==> config.mk <==
export PLATFORM = ihp-sg13g2
export DESIGN_NAME = lsu
export DESIGN_NICKNAME = d
export VERILOG_FILES = /design/src/rtl/lsu_pkg.sv /design/src/rtl/lsu_align.sv /design/src/rtl/lsu.sv
export SDC_FILE = /design/constraint.sdc
export NUM_CORES = 1
export LEC_CHECK = 0
export BUFFER_PORTS_ARGS = -buffer_cell sg13g2_buf_1
export CORE_AREA = 17 17 197 200
export CTS_BUF_LIST = sg13g2_buf_4
export CTS_CLUSTER_DIAMETER = 40
export DETAILED_ROUTE_END_ITERATION = 8
export DIE_AREA = 0 0 214 217
export PLACE_DENSITY = 0.78
export SKIP_CTS_REPAIR_TIMING = 1
export SLEW_MARGIN = 20
export SYNTH_ARGS = -nofsm -noshare
export SYNTH_HDL_FRONTEND = slang
export SYNTH_SLANG_ARGS = --single-unit
export TNS_END_PERCENT = 30
==> constraint.sdc <==
create_clock -name clk -period 2.6 [get_ports clk]
set_input_delay 0.78 -clock clk [delete_from_list [all_inputs] [get_ports clk]]
set_output_delay 0.78 -clock clk [all_outputs]
set_load 0.005 [all_outputs]
==> src/rtl/lsu_pkg.sv <==
// lsu_pkg: shared definitions for the load/store unit.
//   state_t          FSM state encoding (IDLE, READ, WRITE, RESP)
//   F3_*             RV32I load/store funct3 codes
//   f3_legal()       funct3 legality for a load or a store
//   misaligned()     natural-alignment check for the access size
//   align_offset()   byte offset with the sub-size address bits cleared
package lsu_pkg;

  typedef enum logic [1:0] {
    IDLE  = 2'd0,
    READ  = 2'd1,
    WRITE = 2'd2,
    RESP  = 2'd3
  } state_t;

  localparam logic [2:0] F3_B  = 3'b000;
  localparam logic [2:0] F3_H  = 3'b001;
  localparam logic [2:0] F3_W  = 3'b010;
  localparam logic [2:0] F3_BU = 3'b100;
  localparam logic [2:0] F3_HU = 3'b101;

  function automatic logic f3_legal(input logic write, input logic [2:0] f3);
    logic ok;
    ok = (f3 == F3_B) || (f3 == F3_H) || (f3 == F3_W);
    if (!write) ok = ok || (f3 == F3_BU) || (f3 == F3_HU);
    return ok;
  endfunction

  // Size is carried in funct3[1:0]: 00 byte, 01 halfword, 10 word.
  function automatic logic misaligned(input logic [2:0] f3, input logic [1:0] lo);
    logic mis;
    case (f3[1:0])
      2'b01:   mis = lo[0];
      2'b10:   mis = (lo != 2'b00);
      default: mis = 1'b0;
    endcase
    return mis;
  endfunction

  function automatic logic [1:0] align_offset(input logic [2:0] f3, input logic [1:0] lo);
    logic [1:0] off;
    case (f3[1:0])
      2'b00:   off = lo;
      2'b01:   off = {lo[1], 1'b0};
      default: off = 2'b00;
    endcase
    return off;
  endfunction

endpackage

==> src/rtl/lsu_align.sv <==
// lsu_align: combinational lane handling for the load/store unit.
//   funct3      access size (bits 1:0) and unsigned flag (bit 2)
//   offset      byte offset within the word, already aligned to the size
//   mem_word    word read from ram
//   store_data  right-aligned store data
//   load_data   selected lane, sign- or zero-extended
//   merged      mem_word with the store lane replaced (word stores pass store_data)
module lsu_align (
  input  logic [2:0]  funct3,
  input  logic [1:0]  offset,
  input  logic [31:0] mem_word,
  input  logic [31:0] store_data,
  output logic [31:0] load_data,
  output logic [31:0] merged
);

  logic [31:0] shifted;

  always_comb begin
    shifted   = mem_word >> {offset, 3'b000};
    load_data = shifted;
    merged    = store_data;
    case (funct3[1:0])
      2'b00: begin
        load_data = funct3[2] ? {24'd0, shifted[7:0]} : {{24{shifted[7]}}, shifted[7:0]};
        merged    = mem_word;
        merged[{offset, 3'b000} +: 8] = store_data[7:0];
      end
      2'b01: begin
        load_data = funct3[2] ? {16'd0, shifted[15:0]} : {{16{shifted[15]}}, shifted[15:0]};
        merged    = mem_word;
        merged[{offset[1], 4'b0000} +: 16] = store_data[15:0];
      end
      default: ;
    endcase
  end

endmodule

==> src/rtl/lsu.sv <==
// lsu: RV32I load/store unit in front of a word-addressed ram with
// combinational read and clocked full-word write.
//   clk, rst_n                      clock, synchronous active-low reset
//   req_valid/req_ready             request handshake
//   req_write, req_funct3,
//   req_addr, req_wdata             request payload (byte address, right-aligned data)
//   resp_valid/resp_ready           response handshake
//   resp_rdata, resp_err            extended load data (0 for stores), error flag
//   mem_read, mem_write, mem_addr,
//   mem_wdata, mem_rdata            ram port (mem_addr is a word index)
// Build option: LSU_ALIGN_CHECK_EN flags misaligned / illegal-funct3 requests
// on resp_err with no memory access; otherwise resp_err stays 0, illegal
// funct3 acts as a word access and offending low address bits are ignored.
//
// state | meaning
// IDLE  | ready for a request
// READ  | ram word read; load result or sub-word merge formed
// WRITE | one-cycle ram write of mem_wdata
// RESP  | response held until resp_ready
module lsu
  import lsu_pkg::*;
(
  input  logic        clk,
  input  logic        rst_n,
  input  logic        req_valid,
  output logic        req_ready,
  input  logic        req_write,
  input  logic [2:0]  req_funct3,
  input  logic [31:0] req_addr,
  input  logic [31:0] req_wdata,
  output logic        resp_valid,
  input  logic        resp_ready,
  output logic [31:0] resp_rdata,
  output logic        resp_err,
  output logic        mem_read,
  output logic        mem_write,
  output logic [31:0] mem_addr,
  output logic [31:0] mem_wdata,
  input  logic [31:0] mem_rdata
);

  state_t      state;
  logic [2:0]  f3_q;
  logic [1:0]  off_q;
  logic [31:0] wdata_q;
  logic        write_q;

  logic [2:0]  f3_eff;
  logic [1:0]  off_eff;
  logic        req_err;
  logic [31:0] load_data;
  logic [31:0] merged_word;

  always_comb begin
    f3_eff  = req_funct3;
    off_eff = req_addr[1:0];
    req_err = 1'b0;
`ifdef LSU_ALIGN_CHECK_EN
    req_err = !f3_legal(req_write, req_funct3) || misaligned(req_funct3, req_addr[1:0]);
`else
    if (!f3_legal(req_write, req_funct3)) f3_eff = F3_W;
    off_eff = align_offset(f3_eff, req_addr[1:0]);
`endif
  end

  lsu_align u_align (
    .funct3     (f3_q),
    .offset     (off_q),
    .mem_word   (mem_rdata),
    .store_data (wdata_q),
    .load_data  (load_data),
    .merged     (merged_word)
  );

  assign req_ready = (state == IDLE);
  // Gated by rst_n so a reset landing in WRITE never commits to ram.
  assign mem_read  = (state == READ)  && rst_n;
  assign mem_write = (state == WRITE) && rst_n;

  always_ff @(posedge clk) begin
    if (!rst_n) begin
      state      <= IDLE;
      resp_valid <= 1'b0;
      resp_err   <= 1'b0;
      resp_rdata <= '0;
      mem_addr   <= '0;
      mem_wdata  <= '0;
      f3_q       <= '0;
      off_q      <= '0;
      wdata_q    <= '0;
      write_q    <= 1'b0;
    end else begin
      case (state)
        IDLE: begin
          if (req_valid) begin
            f3_q       <= f3_eff;
            off_q      <= off_eff;
            wdata_q    <= req_wdata;
            write_q    <= req_write;
            mem_addr   <= {2'b00, req_addr[31:2]};
            resp_rdata <= '0;
            resp_err   <= req_err;
            if (req_err) begin
              resp_valid <= 1'b1;
              state      <= RESP;
            end else if (req_write && (f3_eff == F3_W)) begin
              mem_wdata <= req_wdata;
              state     <= WRITE;
            end else begin
              state <= READ;
            end
          end
        end
        READ: begin
          if (write_q) begin
            mem_wdata <= merged_word;
            state     <= WRITE;
          end else begin
            resp_rdata <= load_data;
            resp_valid <= 1'b1;
            state      <= RESP;
          end
        end
        WRITE: begin
          mem_wdata  <= '0;
          resp_valid <= 1'b1;
          state      <= RESP;
        end
        RESP: begin
          if (resp_ready) begin
            resp_valid <= 1'b0;
            state      <= IDLE;
          end
        end
        default: state <= IDLE;
      endcase
    end
  end

endmodule

* Word-level counts from Yosys, hierarchy flattened
Index checks and enable logic that the tools add are counted. W data, S select, Z words.
Storage, ports and cells: register bits 135, bits in latches 0, memory bits (writable) 0, bits in read-only memories 0, output and inout bits 101, memories 0
Operators by class: $add $sub $neg 2, multiply operators 0, divide/modulo/power cells 0, order comparisons 0, eq/ne operators 15, shifts and indexed selects 5, multiplexer cells 24, bitwise operators 1, reduce and logical (&&, ||, !) cells 18
Operator list (count):
- $mux W32 | 7
- $pmux W32 S2 | 3
- $pmux W32 S3 | 1
- $bwmux W32 | 2
- $shift A16 B7 Y32 const A | 1
- $shift A8 B7 Y32 const A | 1
- $shiftx A16 B7 Y32 | 1
- $shiftx A8 B7 Y32 | 1
- $shr A32 B5 Y32 | 1
- $neg A5 Y7 | 2
- $ne A2 B2 Y1 const B | 4
- $pmux W2 S4 | 1
- $eq A2 B1 Y1 const B | 3
- $eq A3 B2 Y1 const B | 2
- $eq A3 B3 Y1 const B | 2
- $logic_not A2 Y1 | 3
- $mux W2 | 3
- $reduce_and A3 Y1 | 2
- $eq A2 B2 Y1 const B | 2
- $logic_or A1 B1 Y1 | 4
- $mux W1 | 4
- $pmux W2 S2 | 1
- $reduce_and A2 Y1 | 2
- $reduce_and A4 Y1 | 1
- other kinds (9) | 11

* Longest topological paths before layout
Gate-level depths: netlist of the first run.
word-level depth 12, mapped depth 9, depth with buffers taken out 6

* By module
Synthesis of the first run repeated with hierarchy kept, for this count alone.
Second synthesis, totals: cells, all modules 942, area total of the unflattened synthesis 14892.1 um^2
Modules (own cells, without submodules):
- lsu | instances 1, cells an instance 733, area each 12494.4 um^2, sequential area each 6613.5 um^2
- lsu_align | instances 1, cells an instance 209, area each 2397.7 um^2, sequential area each 0.0 um^2

* Least setup slack after synthesis of the first run
Ideal clock, no wire load.
kind input-to-output, start input port rst_n, end output port mem_read, arrival time 1288 ps, slack 532 ps, stages 4, path buffers 3, path through buf_1 > buf_1 > buf_1 > and2_1
Between the ends: cells in the longest elaborated chain, start to end 1
Ends and longest elaborated chain:
- start, declared | RTL line lsu.sv:24 | input logic rst_n,
- $logic_and A1 B1 Y1 | RTL line lsu.sv:77 | assign mem_read = (state == READ) && rst_n;
- end, declared | RTL line lsu.sv:35 | output logic mem_read,
No other way between the ends.

* Final worst setup path of the first run
start register state[0], end output port mem_read
Between the ends: cells in the longest elaborated chain, start to end 2
Ends and longest elaborated chain:
- start, declared | RTL line lsu.sv:42 | state_t state;
- start signal, assigned | RTL line lsu.sv:82 | state <= IDLE;
- start signal, assigned | RTL line lsu.sv:105 | state <= RESP;
- start signal, assigned | RTL line lsu.sv:108 | state <= WRITE;
- $eq A2 B1 Y1 | RTL line lsu.sv:77
- $logic_and A1 B1 Y1 | RTL line lsu.sv:77
No other way between the ends.

==> impl_metrics.toml, run 1 <==
[clock_network]
clk_pin_slew_worst_paths_ps = 30
cts_sinks = 135
cts_buffers = 49
clkLatencyLatePin_ps = 410
clockBufferDepth = 3
cts_htree_levels = 5
tritoncts = "done"
clock-root-buffer = "buf_4"

[drt]
wl_metal4_um = 1670
via_per_inst = 5.78
route.metal3.wl_um = 15800
num_vias = 6821
ant_nets = 0
drt-pass1-iter-count = 5
drc = 0
wirelength_um = 34000
dr.first_iter.drc_count = 460
wl_per_cell_um = 28.8
wl_metal2_um = 16600

[setup_path]
cp.arrival_ps = 1270
crit_path_top_delay_cell = "nor2b_2"
reg2reg_from = "state[1]"
setup.worst_path.class = "reg -> out"
cp_common_cell = "buf_1"
crit_buf_inv = 2
crit_chain = "buf_1, nor2b_2, and2_1, buf_1"
worstSetupStartpoint = "state[0]"
end_kind = "output port"
critPathRequiredTime_ps = 1820
r2r_end = "mem_wdata[20]"
rrSetupSlack_ps = 900
r2r_cells = 8
critPathMaxFanout = 7
start_kind = "flop"
cp_top_family = "simple AND/OR/NAND/NOR gates"
cp_num_cells = 4
timing.critical_path.to = "mem_read"
max_stage_delay_ps = 250

[logic_synthesis]
synth-seq-area-share_pct = 48.1
ys_types = 33
syn_area_um2 = 13700
synth_seq_cells = 135
syn_area_per_cell_um2 = 17.7
synth_cells = 776
yosys_warnings = 1

[timing]
fanout_violations = 1
min_period_over_period_pct = 78.9
maxSlewViolCount = 0
setup_violations = 0
period_needed_ps = 2050
fmax_ghz = 0.488
fin_setup_tns_ps = 0
hold_violations = 0
worstMarginPinSlew_ps = 507
slew_headroom_pct = 79.8
skew_ps = 20.5
rsz0062_at_grt = "false"

[job]
cap_violations = 0

[pwr]
power_leakage_nw = 1020
comb_power_share_pct = 15.6
finalPower_mw = 5.21
swShare_pct = 21.0
switching_power_mw = 1.09
clkPwrFrac_pct = 24.0
ir_drop_mv = 5.90
internal-power_mw = 4.12
power.density_nw_per_um2 = 315
seqPwrFrac_pct = 60.4

[die]
ios = 205
fp.dieH_um = 217
design.die.area_um2 = 46400
initial_utilization_pct = 43.1
die_x_um = 214
core_area_um2 = 31900
rows = 47
nWellTaps = 0

[placed_design]
port_buffers = 201
dpl.hpwl_um = 28100
finalWeightedCongestion = 0.551

[cells_and_area]
final_nets = 1279
antenna_cells = 0
multi_input_area_um2 = 6000
n_fill_cell = 1880
drive_above_1_share_pct = 5.68
seq_area_um2 = 6610
area_growth_pct = 20.2

[grt]
grt-ovfl-total = 0
grt_start_max_net_pins = 17
track_usage_pct = 9.68
antenna_found_initial = 0
grt_pass1_wl_um = 50900
grt_pass1_vias = 6927

[status]
outcome = "finished with violations"
violations = "max-fanout violations"

[hold_path]
hold_class = "reg -> reg"
-- worst reg2reg max path, stage delays in order (launching register included) --
cell	delay, ps
dfrbpq_1	200
buf_1	180
or2_1	160
a21oi_1	100
a21oi_1	330
buf_2	210
buf_1	180
o21ai_1	110
a21oi_1	90
-- worst min path at each step --
stage	startpoint	end	slack [ps]	cells after the start
2_1_floorplan	resp_rdata[10]	resp_rdata[10]	270	2
3_3_place_gp	resp_rdata[12]	resp_rdata[12]	270	2
3_5_place_dp	resp_rdata[11]	resp_rdata[11]	280	2
4_1_cts	resp_rdata[11]	resp_rdata[11]	290	2
5_1_grt	resp_rdata[11]	resp_rdata[11]	300	2
6_report	resp_rdata[11]	resp_rdata[11]	280	2
-- synth_stat cells --
library cell	number	area share (%)
dfrbpq_1	135	48
inv_1	5	0.20
nand2b_2	1	0.11
or3_1	1	0.092
inv_2	2	0.11
and3_1	1	0.092
o21ai_1	64	4.2
a21oi_1	105	6.9
mux2_1	89	12
buf_8	10	1.7
nor3_1	9	0.59
nand2b_1	19	1.3
buf_2	21	1.4
and2_1	82	5.4
buf_4	11	1.2
buf_16	6	2.0
a221oi_1	31	3.3
a21oi_2	1	0.11
inv_4	2	0.16
a22oi_1	45	3.6
or2_1	2	0.13
tiehi	1	0.053
nand2_1	49	2.6
nand2_2	1	0.079
nor2b_1	21	1.4
nor2_1	23	1.2
nand3_1	2	0.13
nor4_1	1	0.079
buf_1	27	1.4
tielo	1	0.053
and2_2	2	0.16
nor2_2	3	0.24
nor2b_2	3	0.28
-- placed cells by master, fill, tap and decap left out, drive strengths merged --
master,n
nor2b,24
dfrbpq,135
mux2,89
nor4,1
a21oi,106
and2,84
nor2,26
a22oi,45
buf,336
o21ai,64
tiehi,135
nor3,9
or2,2
nand2,50
and3,1
a221oi,31
nand3,2
tielo,3
nand2b,20
inv,16
or3,1
-- stage by stage --
stage	hold WS [ps]	setup slack, ps	utilization, %	area [um^2]	std cells
floorplan	270	532	-	14700	912
global placement	272	489	49.4	15800	1124
detailed placement	278	423	49.4	15800	1124
CTS	287	529	51.8	16500	1180
global route	299	431	51.8	16500	1180
finish	283	549	51.8	16500	1180
-- sequential cells by signal (all words and copies together) (netlist names) --
signal	count
off_q	2
f3_q	3
wdata_q	32
state	2
mem_wdata	32
mem_addr	30
resp_valid	1
resp_rdata	32
write_q	1
-- final cells by class --
| cell class | count | share of cell area (%) |
|---|---|---|
| timing repair buffer | 287 | 12.6 |
| clock buffer | 49 | 4.31 |
| clock inverter | 7 | 0.231 |
| sequential | 135 | 40.0 |
| inverter | 9 | 0.384 |
| tie | 138 | 6.06 |
| multi-input combinational | 555 | 36.3 |
-- power by group through the flow --
stage	sequential (mW)	combinational, mW	clock [mW]
2_1_floorplan	3.16	0.585	0
3_3_place_gp	3.18	0.792	0
3_5_place_dp	3.18	0.808	0
4_1_cts	3.15	0.812	1.27
5_1_grt	3.16	0.903	1.37
6_report	3.15	0.812	1.25
-- cells by family after synthesis --
group	Yosys count	share of synthesized area, %
DFF	135	48.1
AOI/OAI and AO/OA	246	18.1
muxes	89	11.7
and+or+nand+nor	220	13.8
other	2	0.106
buffers and inverters	84	8.13
-- per-layer routing --
metal	vias to the layer above	share of wire, %	global-route usage [%]
Metal5	-	0.0088	0
Metal4	2	4.9	0.315
Metal3	243	46	15.7
Metal2	3052	49	23.4
Metal1	3524	-	-
Power figures use the tool's default switching activity.
==> run 2, diff against run 1 <==
clock period = 2.15 ns   (was 2.6 ns; I/O delays follow)
==> run 2 against run 1 <==
- the flow still finishes with violations (max-fanout violations)
- total power increased by 21%
- die area unchanged
- sequential share of layout area decreased by 0.24 points
- sequential cell count unchanged
- first-iteration DRC count decreased by 9.3%
- clock power increased by 21%
- non-clock buffer count increased by 8
- sequential power increased by 21%
- setup slack got worse by 290 ps
- register-to-register slack got worse by 300 ps
- utilization increased by 0.32 points
- critical path type unchanged
==> impl_metrics.toml, run 2 (synthesis gave the netlist of run 1 again) <==
[cells_and_area]
drive_above_1_share_pct = 6.06
reg_top3 = "mem_wdata x32, resp_rdata x32, wdata_q x32"
final_common_cell = "buf_1"
antenna_cells = 0
design_area_um2 = 16600
seq_area_um2 = 6610
utilization_pct = 52.1
final_nets = 1287
area_growth_pct = 20.9
finalNonFillerCells = 1188
n_fill_cell = 1857
multi_input_area_um2 = 6000
final_cell_mix = "buf_1 (287), dfrbpq_1 (135), tiehi (135), a21oi_1 (105), mux2_1 (89)"

[setup_path]
max_stage_delay_ps = 240
end_kind = "output port"
crit_path_top_delay_cell = "dfrbpq_1"
cp.arrival_ps = 1240
critPathMaxFanout = 8
crit_chain = "buf_1, nor2b_2, and2_1, buf_1"
start_kind = "flop"
cp_common_cell = "buf_1"
critPathRequiredTime_ps = 1500
setup.worst_path.class = "reg -> out"

[die]
core_area_um2 = 31900
die_x_um = 214
nWellTaps = 0
initial_utilization_pct = 43.1
ios = 205
fp.dieH_um = 217
design.die.area_um2 = 46400
rows = 47

[drt]
num_vias = 6803
via_per_inst = 5.73
wl_per_cell_um = 28.9
drc = 0
dr.first_iter.drc_count = 417
wirelength_um = 34300
ant_nets = 0
drt-pass1-iter-count = 5

[clock_network]
cts_htree_levels = 5
cts_sinks = 135
clock-root-buffer = "buf_4"
cts_buffers = 49
tritoncts = "done"
clk_pin_slew_worst_paths_ps = 40
clockBufferDepth = 3
clkLatencyLatePin_ps = 400

[job]
cap_violations = 0

[timing]
fmax_ghz = 0.530
min_period_over_period_pct = 87.7
skew_ps = 19.7
fin_setup_tns_ps = 0
slew_headroom_pct = 78.6
hold_violations = 0
finalWorstSetupSlack_ps = 264
setup_violations = 0
rsz0062_at_grt = "false"
maxSlewViolCount = 0
fanout_violations = 1
period_needed_ps = 1890
worstMarginPinSlew_ps = 537

[grt]
antenna_found_initial = 0
grt_start_max_net_pins = 17
track_usage_pct = 9.69
grt-ovfl-total = 0
grt_pass1_wl_um = 50900
grt_pass1_vias = 7021

[placed_design]
dp_worst_setup_slack_ps = 220
place_inst = 1129
port_buffers = 201
dpl_cell_area_um2 = 15900
finalWeightedCongestion = 0.555
dpl.hpwl_um = 28200

[hold_path]
hold_class = "reg -> reg"

[pwr]
power_leakage_nw = 1020
ir_drop_mv = 5.75
power.density_nw_per_um2 = 380

[status]
violations = "max-fanout violations"
outcome = "finished with violations"
==> run 2: final timing paths <==
| kind | start | end | slack (ps) | cells after the start |
|---|---|---|---|---|
| min reg2reg | resp_rdata[11] | resp_rdata[11] | 290 | 2 |
| max | state[0] | mem_read | 260 | 4 |
| min | resp_rdata[11] | resp_rdata[11] | 290 | 2 |
| max reg2reg | state[0] | mem_wdata[1] | 600 | 8 |
==> run 2: through the flow <==
stage	hold WS [ps]	power (mW)
after floorplan	270	4.53
after global placement	272	4.82
after detailed placement	276	4.84
after CTS	287	6.34
after global routing	313	6.60
final	290	6.32
==> run 2: layout make-up <==
class	count	area share (%)
flip-flops and latches	135	39.8
multi-input cells	555	36.1
repair buffers	295	13.2
tie cells	138	6.03
clock buffers	49	4.28
inverters	9	0.382
clock inverters	7	0.229
==> run 2: where the power goes <==
part	switching (mW)	internal, mW
sequential	0.0984	3.71
combinational	0.559	0.444
clock	0.670	0.840
total	1.33	5.00
==> run 2: layer usage <==
| layer | vias up | routed length (um) | global-route usage (%) |
|---|---|---|---|
| Metal5 | - | 0 | 0 |
| Metal4 | 0 | 1660 | 0.445 |
| Metal3 | 228 | 15900 | 15.9 |
| Metal2 | 3036 | 16800 | 23.0 |
| Metal1 | 3539 | - | - |
==> run 2: worst max-delay path: cells and delay by family, from the launching register on <==
family        cells  cell delay (ps)
buf+inv           2              290
flops             1              240
simple gates      2              320
